===== config.mk =====
export PLATFORM = ihp-sg13g2
export DESIGN_NAME = nonce_sweep_controller
export DESIGN_NICKNAME = d
export VERILOG_FILES = /design/src/rtl/nonce_sweep_controller.sv
export SDC_FILE = /design/constraint.sdc
export NUM_CORES = 1
export LEC_CHECK = 0
export ABC_AREA = 0
export BUFFER_PORTS_ARGS = -buffer_cell sg13g2_buf_2
export CAP_MARGIN = 20
export CORE_MARGIN = 20
export CORE_UTILIZATION = 30
export CTS_CLUSTER_SIZE = 4
export DETAILED_ROUTE_END_ITERATION = 10
export GPL_TIMING_DRIVEN = 0
export PLACE_DENSITY = 0.52
export SYNTH_ARGS = -nofsm -noshare
export SYNTH_HDL_FRONTEND = slang
export SYNTH_SLANG_ARGS = --single-unit

===== constraint.sdc =====
create_clock -name clk -period 1.75 [get_ports clk]
set_input_delay 0.35 -clock clk [delete_from_list [all_inputs] [get_ports clk]]
set_output_delay 0.35 -clock clk [all_outputs]
set_load 0.005 [all_outputs]

===== src/rtl/nonce_sweep_controller.sv =====
// Sweeps one mining job's nonce range into the SHA pipeline, tracks hashes in flight,
// latches the first winning nonce, drains and reports. Optional hit counter: NONCE_SWEEP_HIT_COUNT_EN.
module nonce_sweep_controller #(
    parameter int NONCE_W         = 32,
    parameter int MAX_OUTSTANDING = 64
) (
    input  logic               clk,
    input  logic               reset_n,
    input  logic               job_start,
    input  logic [9:0]         job_difficulty,
    input  logic [NONCE_W-1:0] job_nonce_first,
    input  logic [NONCE_W-1:0] job_nonce_last,
    input  logic               abort,
    output logic [9:0]         difficulty,
    output logic               issue_valid,
    input  logic               issue_ready,
    output logic [NONCE_W-1:0] issue_nonce,
    input  logic               result_valid,
    input  logic [NONCE_W-1:0] result_nonce,
    input  logic               result_hit,
    output logic               busy,
    output logic               done,
    output logic               found,
    output logic [NONCE_W-1:0] found_nonce,
    output logic               exhausted,
    output logic               aborted,
    output logic               err_spurious
`ifdef NONCE_SWEEP_HIT_COUNT_EN
    ,
    output logic [15:0]        hit_count
`endif
);

    localparam int CNT_W = $clog2(MAX_OUTSTANDING) + 1;
    localparam logic [CNT_W-1:0] MAX_CNT = CNT_W'(MAX_OUTSTANDING);

    typedef enum logic [1:0] {S_IDLE, S_RUN, S_DRAIN, S_DONE} state_t;

    state_t             r_state;
    state_t             w_state_nxt;
    logic [9:0]         r_difficulty;
    logic [NONCE_W-1:0] r_cur;
    logic [NONCE_W-1:0] r_last;
    logic [CNT_W-1:0]   r_outstanding;
    logic [CNT_W-1:0]   w_out_nxt;
    logic               r_found;
    logic [NONCE_W-1:0] r_found_nonce;
    logic               r_exhausted;
    logic               r_aborted;
    logic               r_err_spurious;

    logic w_issue_valid;
    logic w_hs;
    logic w_res;
    logic w_hit_first;
    logic w_spur;
    logic w_accept;
    logic w_set_abort;
    logic w_set_exh;

    assign w_issue_valid = (r_state == S_RUN) && (r_outstanding < MAX_CNT);
    assign w_hs          = w_issue_valid & issue_ready;
    // Results are ignored in IDLE so stragglers from a reset-killed job stay harmless.
    assign w_res         = result_valid && (r_state != S_IDLE);
    assign w_hit_first   = w_res && result_hit && !r_found;
    assign w_spur        = w_res && (r_outstanding == '0) && !w_hs;

    always_comb begin
        w_out_nxt = r_outstanding;
        if (w_hs && !w_res) begin
            w_out_nxt = r_outstanding + CNT_W'(1);
        end else if (w_res && !w_hs && (r_outstanding != '0)) begin
            w_out_nxt = r_outstanding - CNT_W'(1);
        end
    end

    always_comb begin
        w_state_nxt = r_state;
        w_accept    = 1'b0;
        w_set_abort = 1'b0;
        w_set_exh   = 1'b0;
        case (r_state)
            S_IDLE: begin
                if (job_start) begin
                    w_accept = 1'b1;
                    if (job_nonce_last < job_nonce_first) begin
                        w_state_nxt = S_DONE;
                        w_set_exh   = 1'b1;
                    end else begin
                        w_state_nxt = S_RUN;
                    end
                end
            end
            S_RUN: begin
                if (w_hit_first) begin
                    w_state_nxt = S_DRAIN;
                end else if (abort) begin
                    w_state_nxt = S_DRAIN;
                    w_set_abort = 1'b1;
                end else if (w_hs && (r_cur == r_last)) begin
                    w_state_nxt = S_DRAIN;
                end
            end
            S_DRAIN: begin
                if (abort && !r_found && !w_hit_first) begin
                    w_set_abort = 1'b1;
                end
                if (w_out_nxt == '0) begin
                    w_state_nxt = S_DONE;
                    w_set_exh   = !r_found && !w_hit_first && !r_aborted && !w_set_abort;
                end
            end
            S_DONE: begin
                w_state_nxt = S_IDLE;
            end
            default: begin
                w_state_nxt = S_IDLE;
            end
        endcase
    end

    always_ff @(posedge clk) begin
        if (!reset_n) begin
            r_state <= S_IDLE;
        end else begin
            r_state <= w_state_nxt;
        end
    end

    always_ff @(posedge clk) begin
        if (!reset_n) begin
            r_difficulty   <= '0;
            r_cur          <= '0;
            r_last         <= '0;
            r_outstanding  <= '0;
            r_found        <= 1'b0;
            r_found_nonce  <= '0;
            r_exhausted    <= 1'b0;
            r_aborted      <= 1'b0;
            r_err_spurious <= 1'b0;
        end else if (w_accept) begin
            r_difficulty   <= job_difficulty;
            r_cur          <= job_nonce_first;
            r_last         <= job_nonce_last;
            r_outstanding  <= '0;
            r_found        <= 1'b0;
            r_found_nonce  <= '0;
            r_exhausted    <= w_set_exh;
            r_aborted      <= 1'b0;
            r_err_spurious <= 1'b0;
        end else begin
            r_outstanding <= w_out_nxt;
            // Holding at last keeps an all-ones range end from wrapping to nonce 0.
            if (w_hs && (r_cur != r_last)) begin
                r_cur <= r_cur + NONCE_W'(1);
            end
            if (w_hit_first) begin
                r_found       <= 1'b1;
                r_found_nonce <= result_nonce;
            end
            if (w_set_abort) begin
                r_aborted <= 1'b1;
            end
            if (w_set_exh) begin
                r_exhausted <= 1'b1;
            end
            if (w_spur) begin
                r_err_spurious <= 1'b1;
            end
        end
    end

`ifdef NONCE_SWEEP_HIT_COUNT_EN
    logic [15:0] r_hit_count;

    function automatic logic [15:0] sat_inc16(input logic [15:0] v);
        return (v == 16'hFFFF) ? v : v + 16'd1;
    endfunction

    always_ff @(posedge clk) begin
        if (!reset_n) begin
            r_hit_count <= '0;
        end else if (w_accept) begin
            r_hit_count <= '0;
        end else if (w_res && result_hit) begin
            r_hit_count <= sat_inc16(r_hit_count);
        end
    end

    assign hit_count = r_hit_count;
`endif

    assign difficulty   = r_difficulty;
    assign issue_valid  = w_issue_valid;
    assign issue_nonce  = r_cur;
    assign busy         = (r_state != S_IDLE);
    assign done         = (r_state == S_DONE);
    assign found        = r_found;
    assign found_nonce  = r_found_nonce;
    assign exhausted    = r_exhausted;
    assign aborted      = r_aborted;
    assign err_spurious = r_err_spurious;

endmodule


===== ihp-sg13g2_excerpts/config.mk =====
# Some lines of ihp-sg13g2/config.mk
# A value set with ?= is a default, which the design's own settings replace.
export DONT_USE_CELLS += \
sg13g2_lgcp_1 \
sg13g2_sighold \
sg13g2_slgcp_1 \
sg13g2_dfrbp_2
export IO_PLACER_V ?= Metal2
export IO_PLACER_H ?= Metal3
export MIN_ROUTING_LAYER    ?= Metal2
export MAX_ROUTING_LAYER    ?= Metal5

===== ihp-sg13g2_excerpts/tech.lef =====
# Some lines of ihp-sg13g2/lef/sg13g2_tech.lef
LAYER Metal1
  TYPE ROUTING ;
  DIRECTION HORIZONTAL ;
  PITCH 0.42 ;
  WIDTH 0.16 ;
END Metal1
LAYER Metal2
  TYPE ROUTING ;
  DIRECTION VERTICAL ;
  PITCH 0.48 ;
  WIDTH 0.20 ;
END Metal2
LAYER Metal3
  TYPE ROUTING ;
  DIRECTION HORIZONTAL ;
  PITCH 0.42 ;
  WIDTH 0.20 ;
END Metal3
LAYER Metal4
  TYPE ROUTING ;
  DIRECTION VERTICAL ;
  PITCH 0.48 ;
  WIDTH 0.20 ;
END Metal4
LAYER Metal5
  TYPE ROUTING ;
  DIRECTION HORIZONTAL ;
  PITCH 0.42 ;
  WIDTH 0.20 ;
END Metal5
# Some lines of ihp-sg13g2/lef/sg13g2_stdcell.lef
SITE CoreSite
  CLASS CORE ;
  SIZE 0.48 BY 3.78 ;
END CoreSite

===== ihp-sg13g2_excerpts/setRC.tcl =====
# Some lines of ihp-sg13g2/setRC.tcl
# Resistance in kohm and capacitance in pF, per um of wire. Final timing uses extracted values instead.
set_layer_rc -layer Metal2 -resistance 2.53519E-03 -capacitance 1.69121E-04
set_layer_rc -layer Metal3 -resistance 1.54329E-03 -capacitance 1.82832E-04
set_layer_rc -layer Metal4 -resistance 6.31424E-04 -capacitance 1.66454E-04
set_layer_rc -layer Metal5 -resistance 6.84051E-04 -capacitance 8.57431E-05
set_wire_rc -signal -resistance 2.07259E-03 -capacitance 1.73072E-04
set_wire_rc -clock -resistance 2.48603E-03 -capacitance 1.44812E-04

===== ihp-sg13g2_excerpts/cells.lib =====
/* An excerpt, not the whole library; the values are those that the flow read. It holds, for a
   selection of cell families, the type with the most instances after synthesis (run 1). Some cells
   of the worst setup path after layout (run 1) are included. Delay tables are given for some arcs
   of that path. Everything else is left out. */
/* ihp-sg13g2/lib/sg13g2_stdcell_typ_1p20V_25C.lib */
library (sg13g2_stdcell_typ_1p20V_25C) {
  delay_model : table_lookup;
  capacitive_load_unit (1,pf);
  leakage_power_unit : "1pW";
  time_unit : "1ns";
  voltage_unit : "1V";
  nom_temperature : 25;
  nom_voltage : 1.2;
  operating_conditions (sg13g2_stdcell_typ_1p20V_25C) {
    process : 1;
    temperature : 25;
    voltage : 1.2;
  }
  lu_table_template (TIMING_DELAY_7x7ds1) {
    variable_1 : input_net_transition;
    variable_2 : total_output_net_capacitance;
  }
  cell (sg13g2_a21oi_1) {
    area : 9.072;
    cell_leakage_power : 114.477;
    pin (Y) {
      direction : "output";
      function : "!((A1*A2)+B1)";
    }
    pin (A1) {
      direction : "input";
      capacitance : 0.00301392;
      rise_capacitance : 0.00298592;
      fall_capacitance : 0.00304192;
    }
    pin (A2) {
      direction : "input";
      capacitance : 0.00304949;
      rise_capacitance : 0.00309582;
      fall_capacitance : 0.00300316;
    }
    pin (B1) {
      direction : "input";
      capacitance : 0.00287829;
      rise_capacitance : 0.0029488;
      fall_capacitance : 0.00280779;
    }
  }
  cell (sg13g2_buf_1) {
    area : 7.2576;
    pin (X) {
      direction : "output";
      function : "A";
      timing () {
        related_pin : "A";
        timing_sense : positive_unate;
        timing_type : combinational;
        cell_fall (TIMING_DELAY_7x7ds1) {
          index_1 ("0.0186, 0.0966, 0.174, 0.3294, 0.6408, 1.263, 2.5074");
          index_2 ("0.001, 0.0234, 0.039, 0.0648, 0.108, 0.18, 0.3");
          values ( \
            "0.0526983, 0.107891, 0.142774, 0.200168, 0.296146, 0.455843, 0.722237", \
            "0.0854813, 0.142136, 0.177085, 0.234525, 0.330515, 0.491617, 0.756459", \
            "0.105421, 0.163464, 0.198522, 0.256115, 0.352066, 0.511884, 0.778005", \
            "0.132725, 0.194589, 0.229552, 0.287209, 0.383192, 0.54323, 0.809102", \
            "0.16867, 0.237272, 0.27227, 0.32979, 0.425438, 0.585066, 0.851331", \
            "0.212305, 0.292907, 0.329177, 0.387075, 0.482603, 0.641712, 0.908017", \
            "0.262584, 0.362418, 0.402889, 0.463657, 0.559591, 0.719389, 0.985341" \
          );
        }
      }
    }
    pin (A) {
      direction : "input";
      capacitance : 0.00226339;
      rise_capacitance : 0.00229273;
      fall_capacitance : 0.00223405;
    }
  }
  cell (sg13g2_dfrbpq_1) {
    area : 48.9888;
    cell_leakage_power : 510.516;
    pin (Q) {
      direction : "output";
      function : "IQ";
    }
    pin (CLK) {
      direction : "input";
      capacitance : 0.00276968;
      rise_capacitance : 0.00296935;
      fall_capacitance : 0.00253673;
    }
    pin (D) {
      direction : "input";
      capacitance : 0.00141962;
      rise_capacitance : 0.00140953;
      fall_capacitance : 0.00142972;
    }
    pin (RESET_B) {
      direction : "input";
      capacitance : 0.00508666;
      rise_capacitance : 0.00509659;
      fall_capacitance : 0.00507838;
    }
    ff (IQ,IQN) {
      clear : "RESET_B'";
      clocked_on : "CLK";
      next_state : "D";
    }
  }
  cell (sg13g2_nand2_1) {
    area : 7.2576;
    cell_leakage_power : 81.2456;
    pin (Y) {
      direction : "output";
      function : "!(A*B)";
    }
    pin (A) {
      direction : "input";
      capacitance : 0.00288593;
      rise_capacitance : 0.00292764;
      fall_capacitance : 0.00284422;
    }
    pin (B) {
      direction : "input";
      capacitance : 0.00297812;
      rise_capacitance : 0.00309603;
      fall_capacitance : 0.0028602;
    }
  }
  cell (sg13g2_nand4_1) {
    area : 10.8864;
    pin (Y) {
      direction : "output";
      function : "!(A*B*C*D)";
      timing () {
        related_pin : "B";
        timing_sense : negative_unate;
        timing_type : combinational;
        cell_fall (TIMING_DELAY_7x7ds1) {
          index_1 ("0.0186, 0.0966, 0.174, 0.3294, 0.6408, 1.263, 2.5074");
          index_2 ("0.001, 0.0234, 0.039, 0.0648, 0.108, 0.18, 0.3");
          values ( \
            "0.0712232, 0.249198, 0.371532, 0.573904, 0.912287, 1.4768, 2.41725", \
            "0.0971045, 0.281225, 0.404159, 0.607289, 0.945852, 1.51009, 2.45048", \
            "0.115536, 0.311595, 0.435433, 0.638403, 0.97753, 1.54208, 2.48256", \
            "0.142168, 0.366828, 0.495835, 0.701153, 1.0408, 1.60588, 2.54714", \
            "0.179651, 0.458491, 0.602686, 0.821321, 1.16821, 1.73442, 2.67545", \
            "0.235331, 0.597597, 0.774187, 1.02576, 1.4034, 1.98936, 2.93715", \
            "0.322433, 0.80121, 1.02814, 1.34115, 1.78887, 2.44142, 3.4374" \
          );
        }
      }
    }
    pin (A) {
      direction : "input";
      capacitance : 0.00287103;
      rise_capacitance : 0.00290247;
      fall_capacitance : 0.00283958;
    }
    pin (B) {
      direction : "input";
      capacitance : 0.00301034;
      rise_capacitance : 0.00310698;
      fall_capacitance : 0.00291369;
    }
    pin (C) {
      direction : "input";
      capacitance : 0.00302907;
      rise_capacitance : 0.00313842;
      fall_capacitance : 0.00291972;
    }
    pin (D) {
      direction : "input";
      capacitance : 0.00299934;
      rise_capacitance : 0.00312127;
      fall_capacitance : 0.00287742;
    }
  }
  cell (sg13g2_nor2_1) {
    area : 7.2576;
    cell_leakage_power : 82.9235;
    pin (Y) {
      direction : "output";
      function : "!(A+B)";
    }
    pin (A) {
      direction : "input";
      capacitance : 0.00304068;
      rise_capacitance : 0.00301218;
      fall_capacitance : 0.00306918;
    }
    pin (B) {
      direction : "input";
      capacitance : 0.00291906;
      rise_capacitance : 0.00299277;
      fall_capacitance : 0.00284534;
    }
  }
}

Word-level counts from Yosys, hierarchy flattened:

Cells that the tools add are included.

* register bits after elaboration: 119
* bits in latches: 0
* memory bits (writable): 0
* memory bits (read-only): 0
* bits of input ports: 113
* output and inout bits: 81
* logic and storage cells: 80
* memories kept: 0

* add/subtract/negate cells: 3
* $mul: 0
* divide/modulo/power cells: 0
* $lt $le $gt $ge: 2
* equal/unequal tests: 8
* shifts and indexed selects: 0
* mux-type cells: 24
* bitwise gates (word level): 2
* reductions and logical operators: 31

Operators with widths (count)
* 32-bit 2-to-1 mux: 2
* 32-bit by 1-bit adder with 32-bit output, second input constant: 1
* 32-bit equality test: 1
* 32-bit less-than comparator: 1
* 32-bit inequality test: 1
* 1-bit logical AND: 16
* 7-bit logical NOT: 2
* 7-bit 2-to-1 mux: 2
* 2-bit 2-to-1 mux: 6
* 1-bit 2-to-1 mux: 11
* 2-bit one-hot mux with 4 select lines: 1
* 7-bit by 1-bit adder with 7-bit output, second input constant: 1
* 7-bit less-than comparator, second input constant: 1
* 7-bit nonzero test: 1
* 7-bit by 1-bit subtractor with 7-bit output, second input constant: 1
* 1-bit logical NOT: 6
* 2-bit nonzero test: 3
* 2-bit equality test, second input constant: 2
* 2-bit inequality test, second input constant: 2
* 4-bit by 3-bit inequality test with 1-bit output, second input constant: 1
* 1-bit one-hot mux with 2 select lines: 2
* 3-bit AND reduction: 1
* 2-bit by 1-bit equality test with 1-bit output, second input constant: 1
* 2-bit logical NOT: 1
* other kinds (3): 3

Longest topological paths before layout:

Gate-level depths: netlist (run 1).

* depth after elaboration: 14
* mapped depth: 11
* gate-level depth less buffers: 8

Worst setup path after synthesis (run 1):

No wires, ideal clock.

* path type: register to register
* start: register r_cur[0] (netlist: issue_nonce[0])
* end: register r_cur[31] (netlist: issue_nonce[31])
* library setup time: 0.126 ns
* arrival: 1.453 ns
* data required time: 1.624 ns
* slack: 0.171 ns
* cell stages (with the launch flop): 10
* path buffers: 1
* period minus slack after synthesis: 1.579 ns
* cells stage by stage: dfrbpq_1 -> nand3_1 -> nor3_2 -> nand4_1 -> buf_4 -> nor3_2 -> nand3_1 -> nor3_2 -> mux2_1 -> a21oi_1

* longest elaborated chain between the ends: 3
* elaborated cells on any way between the ends: 6
* those cells by class: 1 x add/sub; 1 x eq/ne; 2 x mux; 2 x reduce/logical

Ends and longest elaborated chain
* from (decl): line 42 `logic [NONCE_W-1:0] r_cur;`
* from (signal assigned): line 143 `r_cur <= job_nonce_first;`
* from (signal assigned): line 155 `r_cur <= r_cur + NONCE_W'(1);`
* 32-bit by 1-bit adder with 32-bit output or 32-bit inequality test (tied branches): line 155, 154
* 32-bit 2-to-1 mux or 1-bit logical AND (tied branches): line 154 `if (w_hs && (r_cur != r_last)) begin`
* 32-bit 2-to-1 mux or 2-bit nonzero test (tied branches)

Several ways; a longest one is shown, not always the timed one. The select of a mux whose other input is x is not followed.
A chain may end at the register's enable or synchronous reset.

Final worst setup path (run 1):

* start: register r_cur[3] (netlist: issue_nonce[3])
* end: register r_cur[29] (netlist: issue_nonce[29])

The elaborated chain is that of the path after synthesis.

The excerpt's cells in the synthesized netlist (run 1):

Instances and area
* nand2_1: count 177, total area 1284.6 um^2
* dfrbpq_1: count 119, total area 5829.7 um^2
* a21oi_1: count 97, total area 880.0 um^2
* nor2_1: count 66, total area 479.0 um^2
* buf_1: count 45, total area 326.6 um^2
* nand4_1: count 22, total area 239.5 um^2
* other types (26): count 335, total area 3577.8 um^2
* total: count 861, total area 12617.1 um^2

Slew, load and delay along the final worst setup path (run 1):

With extracted wires. A load is pins plus wire; the timer also models wire resistance, so a delay can differ from the table's value at that load.

* path type: register to register
* clock arrival at the launching flip-flop: 0.3656 ns

Arcs
* dfrbpq_2: timing arc CLK -> Q, transitions rise -> rise, wire delay to the input 0.0000 ns, input transition 0.0229 ns, fanout 6, load 0.0296 pF, arc delay 0.2140 ns, arrival at the output 0.5795 ns
* buf_1: timing arc A -> X, transitions rise -> rise, wire delay to the input 0.0005 ns, input transition 0.0710 ns, fanout 1, load 0.0047 pF, arc delay 0.0830 ns, arrival at the output 0.6630 ns
* nand3_1: timing arc C -> Y, transitions rise -> fall, wire delay to the input 0.0000 ns, input transition 0.0305 ns, fanout 2, load 0.0120 pF, arc delay 0.1278 ns, arrival at the output 0.7909 ns
* nor3_2: timing arc A -> Y, transitions fall -> rise, wire delay to the input 0.0001 ns, input transition 0.1225 ns, fanout 2, load 0.0159 pF, arc delay 0.1680 ns, arrival at the output 0.9589 ns
* nand4_1: timing arc B -> Y, transitions rise -> fall, wire delay to the input 0.0003 ns, input transition 0.1340 ns, fanout 1, load 0.0043 pF, arc delay 0.1336 ns, arrival at the output 1.0928 ns
* buf_4: timing arc A -> X, transitions fall -> fall, wire delay to the input 0.0000 ns, input transition 0.0961 ns, fanout 2, load 0.0226 pF, arc delay 0.1147 ns, arrival at the output 1.2076 ns
* buf_16: timing arc A -> X, transitions fall -> fall, wire delay to the input 0.0004 ns, input transition 0.0333 ns, fanout 4, load 0.0266 pF, arc delay 0.0746 ns, arrival at the output 1.2825 ns
* buf_1: timing arc A -> X, transitions fall -> fall, wire delay to the input 0.0006 ns, input transition 0.0214 ns, fanout 2, load 0.0064 pF, arc delay 0.0672 ns, arrival at the output 1.3504 ns
* buf_1: timing arc A -> X, transitions fall -> fall, wire delay to the input 0.0000 ns, input transition 0.0292 ns, fanout 1, load 0.0107 pF, arc delay 0.0810 ns, arrival at the output 1.4314 ns
* nor4_2: timing arc C -> Y, transitions fall -> rise, wire delay to the input 0.0002 ns, input transition 0.0418 ns, fanout 3, load 0.0135 pF, arc delay 0.1736 ns, arrival at the output 1.6052 ns
* nand3_1: timing arc C -> Y, transitions rise -> fall, wire delay to the input 0.0001 ns, input transition 0.1708 ns, fanout 1, load 0.0038 pF, arc delay 0.1182 ns, arrival at the output 1.7236 ns
* nor3_1: timing arc C -> Y, transitions fall -> rise, wire delay to the input 0.0000 ns, input transition 0.0667 ns, fanout 1, load 0.0038 pF, arc delay 0.0954 ns, arrival at the output 1.8191 ns
* a221oi_1: timing arc C1 -> Y, transitions rise -> fall, wire delay to the input 0.0000 ns, input transition 0.0934 ns, fanout 1, load 0.0040 pF, arc delay 0.0589 ns, arrival at the output 1.8779 ns
* nor2_1: timing arc B -> Y, transitions fall -> rise, wire delay to the input 0.0000 ns, input transition 0.0989 ns, fanout 1, load 0.0035 pF, arc delay 0.0752 ns, arrival at the output 1.9532 ns

* arrival: 1.9532 ns
* data required time: 1.9896 ns
* slack: 0.0364 ns

==> out/summary.txt, run 1 <==
Final wirelength: 37.24 mm
Vias in the first global route: 7410
Final Max Tran Viols: 0
Seq cells post-synth: 119
Max cap viols: 0
Vias: 7231
Post-synth top cells: nand2_1, dfrbpq_1, a21oi_1
Sink Count: 119
Leakage: 1.522 uW
Mapped cell area: 12620 um^2
CTS clk-pin slew, worst paths: 0.02 ns
Most common flop cell mapped by yosys: dfrbpq_1
Number of CTS-inserted buffers: 49
Clock share of power: 41.1%
Yosys cell types: 32
Final #Nets: 1437
Antenna-violating nets left: 0
Starting DRT DRC Count: 376
Worst-margin pin slew: 0.4230 ns
Reg power frac: 44.2%
GRT Total Usage: 7.944%
Gpl congestion: 0.5788
HPWL after DPL: 29.77 mm
Setup Crit Path Kind: flop to flop
Outcome: complete, but fails checks
TNS Setup: 0 ns
Initial core utilization: 30.80%
Critical Path Fanout Max: 6
Psw: 1995 uW
Cell Rows: 53
Hold slack final: 0.1511 ns
Drt drc: 0
P&R area growth vs syn: 42.44%
Tapcell count: 0
HP Class: input pin to flop
Max-fanout violation count: 1
Worst path cell trace: buf_1 -> nand3_1 -> nor3_2 -> nand4_1 -> buf_4 -> buf_16 -> buf_1 -> buf_1 -> nor4_2 -> nand3_1 -> nor3_1 -> a221oi_1 -> nor2_1
Clk buf depth: 3
Clk root buf: buf_8
Die X: 245.1 um
Die Ht: 245.1 um
Drt first pass iters: 4
Worst setup SP type: flop
Endpoints failing hold: 0
Pwr Density: 517.9 nW/um^2
Clock skew: 0.007709 ns
FMAX: 0.5836 GHz
Worst Path Arrival: 1.95 ns
RSZ-0062 raised after global routing: true
Slew headroom: 83.13%
Layout cell share with drive strength beyond 1: 23.52%
Final period util: 97.92%
Io pins: 194
Count of hold-fix buffers inserted at cts: 0
Most frequent cell after synthesis: nand2_1
Warning count from the yosys run: 1
I/O Buffers: 190
Final Setup Violations: 0
Post-synth top area share: 46.20%
Delay of the slowest critical-path stage: 0.21 ns
CTS tree: built
First-pass GRT wire length: 53.52 mm
Clk Latency, worst-skew pair: 0.37 ns
CP max-delay cell: dfrbpq_2
Post-layout min period: 1.714 ns
Critical path capture point type: flop
Failing checks: max-fanout violations
Largest area contributor in the netlist: dfrbpq_1
Cell count after synthesis: 861
Sw Share: 21.43%
Die area: 60060 um^2
Final core utilization: 43.87%
Aggregate global routing overflow: 0
Core Area: 40970 um^2
Ant diodes: 0
DR vias/cell: 5.433
Htree depth: 5
Initial antenna violation count: 0
Pin count of the biggest net entering global routing: 17
Post-DR wirelength/cell: 27.98 um
Worst path most repeated cell: buf_1
Logic gate share of total power: 14.7%
Synth top area cells: dfrbpq_1, nand2_1, a21oi_1
Seq/Total Area, Yosys: 46.20%
CP required: 1.99 ns
Peak VDD IR: 0.01129 V
Internal power: 7312 uW
Syn_area_per_cell: 14.65 um^2
[critical path: cells and delay by family (launching register included)]
family,cells,cell delay (ns)
AOI/OAI and AO/OA,1,0.06
buffers and inverters,5,0.41
DFF,1,0.21
and+or+nand+nor,7,0.90
[worst paths after layout]
kind	from	end	slack [ns]	cells past startpoint
hold / removal	job_difficulty[6]	difficulty[6]	0.15	3
hold reg to reg	err_spurious	err_spurious	0.28	2
setup / recovery	issue_nonce[3]	issue_nonce[29]	0.04	13
setup reg to reg	issue_nonce[3]	issue_nonce[29]	0.04	13
[final cells by class]
type / count / area (um^2)
plain buffers: 54 / 547.9
clock buffers: 49 / 1504
clock inverters: 9 / 48.99
fillers: 2614 / 22990
inverters: 31 / 168.7
multi-input cells: 651 / 6234
flip-flops and latches: 119 / 5862
tie cells: 119 / 863.7
repair buffers: 299 / 2742
[kinds of logic (layout without fill, tap and decap cells)]
kind of cell | Yosys count | count (layout) | synth area share [%]
AO/OA/AOI/OAI | 177 | 177 | 13.88
XOR/XNOR | 56 | 56 | 6.442
buffers and inverters | 90 | 442 | 5.364
flip-flops | 119 | 119 | 46.20
multiplexers | 6 | 6 | 0.8628
other | 1 | 119 | 0.05752
AND/OR/NAND/NOR | 412 | 412 | 27.19
[stage by stage]
stage / instances / power [uW] / setup slack [ns] / instance area [um^2]
4_1_cts: 1300 / 9279 / -0.004222 / 17560
5_1_grt: 1331 / 9645 / -0.09547 / 17970
3_3_place_gp: 1169 / 5293 / -0.4832 / 15200
3_5_place_dp: 1211 / 5360 / -0.5864 / 15500
2_1_floorplan: 979 / 4768 / 0.1706 / 13470
6_report: 1331 / 9308 / 0.03644 / 17970
[metal layers]
layer / wire length (um) / share of wire [%] / GRT usage [%]
Metal2: 18570 / 50 / 18.27
Metal3: 17930 / 48 / 13.91
Metal4: 703 / 1.9 / 0
Metal5: 31 / 0.083 / 0
[sequential cells by signal (all words and copies together) (netlist names)]
register,cells
found_nonce,32
r_state,2
r_last,32
difficulty,10
err_spurious,1
aborted,1
r_outstanding,7
issue_nonce,32
found,1
exhausted,1
[layout by cell type (no fill, tap or decap), drive strengths merged]
cell           n
buf          401
nand2        179
tiehi        119
dfrbpq       119
a21oi         97
nor2          66
xnor2         47
o21ai         47
inv           40
nand2b        34
nor3          30
nor2b         25
nand4         22
a221oi        20
nor4          19
nand3         13
and2          12
xor2           9
a21o           7
mux2           6
a22oi          6
or2            4
nand3b         3
and4           2
and3           2
or3            1
dlygate4sd2    1
[power groups by stage]
stage / Combinational (uW) / Sequential [uW] / Clock (uW)
after floorplan: 670 / 4100 / 0
after global placement: 1170 / 4130 / 0
after detailed placement: 1230 / 4130 / 0
after CTS: 1310 / 4110 / 3860
after global routing: 1510 / 4130 / 4000
final: 1370 / 4120 / 3830
[repair_timing]
action / CTS / global route
setup buffers: 34 / 38
setup endpoints to repair: 72 / 67
pin swaps: 28 / 46
resized for setup: 48 / 37
Power figures use the tool's default switching activity.
==> inputs of run 2 (changes only) <==
--- a/config.mk
+++ b/config.mk
@@ -5,7 +5,7 @@
 export SDC_FILE = /design/constraint.sdc
 export NUM_CORES = 1
 export LEC_CHECK = 0
-export ABC_AREA = 0
+export ABC_AREA = 1
 export BUFFER_PORTS_ARGS = -buffer_cell sg13g2_buf_2
 export CAP_MARGIN = 20
 export CORE_MARGIN = 20
==> run 2 against run 1 <==
Effect of this change:
- largest cell class is now registers
- non-clock buffer count grew 8
- cell area shrank 1.5%
- register-to-register slack lost 0.77 ns
- area after synthesis shrank 5.6%
- clock skew grew 0.0011 ns
- setup slack lost 0.77 ns
- flip-flop and latch count is the same
- the flow finishes with violations (max-fanout violations, negative setup slack)
- wire length shrank 2.5%
- first-iteration DRC count shrank 18%
==> out/summary.txt, run 2 <==
Outcome: complete, but fails checks
Failing checks: max-fanout violations, negative setup slack
CP required: 1.99 ns (about the same)
Max-fanout violation count: 1 (unchanged)
Clk buf depth: 3 (unchanged)
Metal2 WL: 18.56 mm (about the same)
Post-synth top area share: 48.96% (+2.8 points)
Cell Rows: 52 (-1.9%)
Power, Total: 11590 uW (+25%)
Worst-margin pin slew: 0.2817 ns (-0.1413 ns)
Endpoints failing hold: 0 (unchanged)
Max cap viols: 0 (unchanged)
CTS clk-pin slew, worst paths: 0.03 ns (about the same)
Syn_area_per_cell: 14.25 um^2 (-2.8%)
Hold slack final: 0.1418 ns (-0.009291 ns)
Most frequent cell after synthesis: inv_1
Post-synth top cells: inv_1, a21oi_1, dfrbpq_1
Seq/Total Area, Yosys: 48.96% (+2.8 points)
Final period util: 141.8% (+44 points)
Pwr Density: 655.2 nW/um^2 (+26%)
Initial antenna violation count: 0 (unchanged)
Final Setup Violations: 30 (+30)
Drt drc: 0 (unchanged)
Most common flop cell mapped by yosys: dfrbpq_1
Seq cells post-synth: 119 (unchanged)
DP Worst Slack: -1.337 ns (-0.7507 ns)
FF-to-FF path depth: 18 (+5)
Metal4 Wirelength: 1.140 mm (+62%)
Sink Count: 119 (unchanged)
Clk Latency, worst-skew pair: 0.37 ns (about the same)
Warning count from the yosys run: 1 (unchanged)
Vias in the first global route: 7502 (+1.2%)
Leakage: 1.429 uW (-6.1%)
Critical path capture point type: flop
P&R area growth vs syn: 48.58%
Largest area contributor in the netlist: dfrbpq_1
Layout cell share with drive strength beyond 1: 26.85% (+3.3 points)
Final Max Tran Viols: 0 (unchanged)
Hold path cells: 3 (unchanged)
FMAX: 0.4029 GHz (-31%)
Clk root buf: buf_8
Cell count after synthesis: 836 (-2.9%)
Commonest non-fill, non-tap cell in the layout: buf_2
Io pins: 194 (unchanged)
Die area: 57240 um^2 (-4.7%)
Synth top area cells: dfrbpq_1, a21oi_1, inv_1
Tapcell count: 0 (unchanged)
Starting DRT DRC Count: 307 (-18%)
First-pass GRT wire length: 54.21 mm (+1.3%)
GRT Total Usage: 8.443% (+0.50 points)
Mapped cell area: 11910 um^2 (-5.6%)
Yosys cell types: 28 (-13%)
HPWL after DPL: 28.31 mm (-4.9%)
Final #Nets: 1441 (+0.28%)
I/O Buffers: 193 (+1.6%)
Initial core utilization: 30.49% (-0.31 points)
Setup Crit Path Kind: flop to flop
RSZ-0062 raised after global routing: true
Final wirelength: 36.32 mm (-2.5%)
Clock skew: 0.008853 ns (+0.001145 ns)
Vias: 7032 (-2.8%)
Post-layout min period: 2.482 ns (+0.7687 ns)
Htree depth: 5 (unchanged)
Worst Path Arrival: 2.73 ns (+0.78 ns)
Drt first pass iters: 5 (+1)
Number of CTS-inserted buffers: 49 (unchanged)
Worst setup SP type: flop
Peak VDD IR: 0.01365 V (+21%)
Critical Path Fanout Max: 4 (-2)
Fin worst setup slack: -0.7323 ns (-0.7687 ns)
Count of hold-fix buffers inserted at cts: 0 (unchanged)
TNS Setup: -7.503 ns (-7.503 ns)
Pin count of the biggest net entering global routing: 17 (unchanged)
Fin cells: 1337 (+0.45%)
Post-DR wirelength/cell: 27.16 um (-2.9%)
Slew headroom: 88.77% (+5.6 points)
Gpl congestion: 0.5599 (-3.3%)
Aggregate global routing overflow: 0 (unchanged)
Core Area: 39060 um^2 (-4.7%)
Antenna-violating nets left: 0 (unchanged)
Die X: 239.2 um (-2.4%)
Dpl cells: 1185 (-2.1%)
Most frequent cells in the layout: buf_2, inv_1, buf_1
WL Metal3: 16.61 mm (-7.4%)
CTS tree: built
HP Class: input pin to flop
Die Ht: 239.2 um (-2.4%)
Ant diodes: 0 (unchanged)
DR vias/cell: 5.260 (-3.2%)
==> run 2: report_power, final <==
group	total, uW	internal [uW]	switching, uW
clock	3860	2730	1130
combinational	2950	1360	1590
sequential	4780	4470	308
==> run 2: cell type report <==
class / instances / area (um^2)
fillers: 2457 / 21360
flip-flops and latches: 119 / 5846
multi-input cells: 512 / 5102
repair buffers: 324 / 3017
clock buffers: 51 / 1519
inverters: 166 / 948.9
tie cells: 119 / 863.7
plain buffers: 37 / 350.2
clock inverters: 9 / 48.99
==> run 2: path summary, 6_finish.rpt <==
kind                      from              end  slack, ns
min          job_difficulty[4]    difficulty[4]       0.14
max             issue_nonce[1]  issue_nonce[31]      -0.73
min reg2reg    found_nonce[27]  found_nonce[27]       0.28
max reg2reg     issue_nonce[1]  issue_nonce[31]      -0.73
==> run 2: metal layers <==
metal	up-vias	part of all wire (%)	global-route usage [%]
Metal5	-	0	0
Metal4	0	3.1	0.3778
Metal3	148	46	13.89
Metal2	3116	51	20.20
Metal1	3768	-	-
==> run 2: critical path: stages, from the launching register on <==
cell and delay [ns]:
dfrbpq_2 0.20, nand2_2 0.07, nor3_2 0.10, nand4_1 0.18, nor3_2 0.15, nand4_1 0.19
nor3_2 0.15, nand4_1 0.22, nor3_2 0.14, nand4_1 0.11, buf_2 0.11, nor3_2 0.10
nand3_1 0.11, buf_4 0.11, nor3_2 0.15, nand2_2 0.09, nand2_2 0.04, nand3_1 0.08
a21oi_2 0.07
==> run 2: repair_timing <==
action                                  CTS  global route
setup buffers                           154            20
resized for setup                        81            49
pin swaps                                40            45
endpoints found under the setup margin   52            57
cloned                                    0             0
==> run 2: logic make-up after synthesis <==
group	count (synthesis)	share of synthesized area [%]
compound gates	277	22.06
xor+xnor	35	4.266
buf+inv	204	10.16
flops	119	48.96
other cells	1	0.06095
simple gates	200	14.49
==> run 2: metrics by stage <==
stage | instance area (um^2) | utilization, %
floorplan | 12780 | -
global placement | 14530 | 37.19
detailed placement | 14800 | 37.90
CTS | 17780 | 45.51
global route | 17700 | 45.30
finish | 17700 | 45.30
==> inputs of run 3 (changes only) <==
--- a/config.mk
+++ b/config.mk
@@ -14,6 +14,7 @@
 export DETAILED_ROUTE_END_ITERATION = 10
 export GPL_TIMING_DRIVEN = 0
 export PLACE_DENSITY = 0.52
+export REMOVE_ABC_BUFFERS = 1
 export SYNTH_ARGS = -nofsm -noshare
 export SYNTH_HDL_FRONTEND = slang
 export SYNTH_SLANG_ARGS = --single-unit
==> run 3 against run 2 <==
Effect of this change:
- the run still ends with max-fanout violations, negative setup slack unresolved
- flip-flop and latch count unchanged
- first-iteration DRC count up 5.5%
- core utilization down 0.97 points
- sequential power about the same
- die area unchanged
- critical path depth up 3
- wire length down 5.4%
- count of clock-buffer cells in the layout down 2
- sequential share of layout area up 0.79 points
- maximum frequency down 1.5%
==> out/summary.txt, run 3 (same netlist as run 2, synthesis figures left out) <==
Peak VDD IR: 0.01663 V (+22%)
Sw Share: 25.82% (-0.28 points)
CP required: 2.00 ns (about the same)
Leakage: 1.439 uW (+0.68%)
Endpoints failing hold: 0 (unchanged)
Htree depth: 5 (unchanged)
Io pins: 194 (unchanged)
Clock share of power: 34.4% (+1.1 points)
Die X: 239.2 um (unchanged)
Core Area: 39060 um^2 (unchanged)
Tapcell count: 0 (unchanged)
DR vias/cell: 5.269 (+0.17%)
Clock skew: 0.01380 ns (+0.004950 ns)
Fillers: 2505 (+2.0%)
GRT Total Usage: 7.928% (-0.51 points)
P&R area growth vs syn: 45.41%
Starting DRT DRC Count: 324 (+5.5%)
Die Ht: 239.2 um (unchanged)
Final wirelength: 34.35 mm (-5.4%)
CTS clk-pin slew, worst paths: 0.03 ns (about the same)
TNS Setup: -9.547 ns (-2.044 ns)
HP Class: input pin to flop
Outcome: complete, but fails checks
Ant diodes: 0 (unchanged)
Max cap viols: 0 (unchanged)
Logic gate share of total power: 22.8% (-2.7 points)
Hold slack final: 0.1480 ns (+0.006157 ns)
Final Setup Violations: 27 (-10%)
Reg area: 5859 um^2 (+0.22%)
Critical Path Fanout Max: 4 (unchanged)
Count of hold-fix buffers inserted at cts: 0 (unchanged)
Clk root buf: buf_8
Final period util: 144.0% (+2.2 points)
Critical path capture point type: flop
Psw: 2883 uW (-4.7%)
Clk buf depth: 3 (unchanged)
I/O Buffers: 193 (unchanged)
Drt drc: 0 (unchanged)
Max-fanout violation count: 1 (unchanged)
Layout cell share with drive strength beyond 1: 25.73% (-1.1 points)
Worst setup SP type: flop
Post-layout min period: 2.521 ns (+0.03833 ns)
Antenna-violating nets left: 0 (unchanged)
Pin count of the biggest net entering global routing: 17 (unchanged)
HPWL after DPL: 26.44 mm (-6.6%)
Worst Path Arrival: 2.77 ns (+0.04 ns)
Failing checks: max-fanout violations, negative setup slack
Vias: 7002 (-0.43%)
Slew headroom: 91.42% (+2.7 points)
Setup Crit Path Kind: flop to flop
CTS tree: built
Pwr Density: 644.7 nW/um^2 (-1.6%)
Commonest non-fill, non-tap cell in the layout: buf_2
Aggregate global routing overflow: 0 (unchanged)
Final Max Tran Viols: 0 (unchanged)
First-pass GRT wire length: 51.62 mm (-4.8%)
Gpl congestion: 0.5469 (-2.3%)
Sink Count: 119 (unchanged)
Fin worst setup slack: -0.7706 ns (-0.03833 ns)
Worst-margin pin slew: 0.2152 ns (-0.06652 ns)
Final #Nets: 1435 (-0.42%)
Most frequent cells in the layout: buf_2, inv_1, buf_1
RSZ-0062 raised after global routing: true
Internal power: 8281 uW (-3.3%)
Initial antenna violation count: 0 (unchanged)
Die area: 57240 um^2 (unchanged)
Area of the multi-input gates: 5039 um^2 (-1.2%)
Reg power frac: 42.8% (+1.6 points)
Vias in the first global route: 7270 (-3.1%)
Number of CTS-inserted buffers: 49 (unchanged)
Post-DR wirelength/cell: 25.85 um (-4.8%)
FMAX: 0.3967 GHz (-1.5%)
Cell Rows: 52 (unchanged)
Initial core utilization: 30.49% (unchanged)
Drt first pass iters: 4 (-1)
Clk Latency, worst-skew pair: 0.37 ns (about the same)
-- run 3: cell count changes in the layout (fill, tap and decap cells not counted), sizes merged --
cell,before,now
buf,412,404
-- run 3: what timing repair did --
action | CTS | global route
setup buffers | 133 | 33
hold endpoints to repair | 0 | 0
setup endpoints to repair | 70 | 51
pin swaps | 27 | 23
gates resized for setup | 63 | 36
-- run 3: area by class of cell --
type                       count  share of cell area, %
clock inverter                 9                 0.2829
inverter                     166                  5.448
tie                          119                  4.987
sequential                   119                  33.83
timing repair buffer         355                  17.67
multi-input combinational    512                  29.09
clock buffer                  49                  8.685
-- run 3: layer usage --
layer   routed length [um]  vias to the layer above  part of all wire [%]  track usage (%)
Metal4                1019                        4                   3.0           0.1813
Metal2               18030                     3114                    52            19.37
Metal3               15290                      140                    45            12.86
Metal5                  15                        -                 0.044                0
Metal1                   -                     3744                     -                -
-- run 3: power by group through the flow --
stage	sequential (uW)	combinational [uW]	clock [uW]
CTS	4770	2360	3890
finish	4780	2540	3840
floorplan	4720	1240	0
detailed placement	4790	2160	0
global route	4830	2840	4050
global placement	4650	1930	0
-- run 3: worst paths after layout --
check	to	slack, ns	cells past startpoint	from
setup / recovery	issue_nonce[31]	-0.77	21	issue_nonce[1]
hold / removal	difficulty[0]	0.15	3	job_difficulty[0]
setup reg to reg	issue_nonce[31]	-0.77	21	issue_nonce[1]
hold reg to reg	found_nonce[14]	0.28	2	found_nonce[14]
-- run 3: worst max-delay path, stage by stage (launching register included) --
cell and delay (ns):
dfrbpq_2 0.19, nand2_2 0.07, nor3_2 0.10, buf_2 0.12, nand4_1 0.14, buf_1 0.11
nor3_2 0.09, nand4_1 0.10, buf_2 0.12, nor3_2 0.10, nand4_1 0.17, nor3_2 0.13
nand4_1 0.11, buf_2 0.11, nor3_2 0.08, nand3_1 0.13, buf_1 0.11, nor3_2 0.15
nand2_2 0.08, nand2_2 0.04, nand3_1 0.10, a21oi_2 0.08
-- run 3: per-stage QoR --
step | utilization (%) | setup WS [ns] | total power [uW] | area (um^2) | instances
3_5_place_dp | 37.55 | -1.398 | 6954 | 14670 | 1171
3_3_place_gp | 36.40 | -5.095 | 6586 | 14220 | 1109
2_1_floorplan | - | -2.529 | 5957 | 12470 | 916
4_1_cts | 44.15 | -0.7649 | 11020 | 17240 | 1336
5_1_grt | 44.34 | -0.9471 | 11730 | 17320 | 1329
6_report | 44.34 | -0.7706 | 11170 | 17320 | 1329
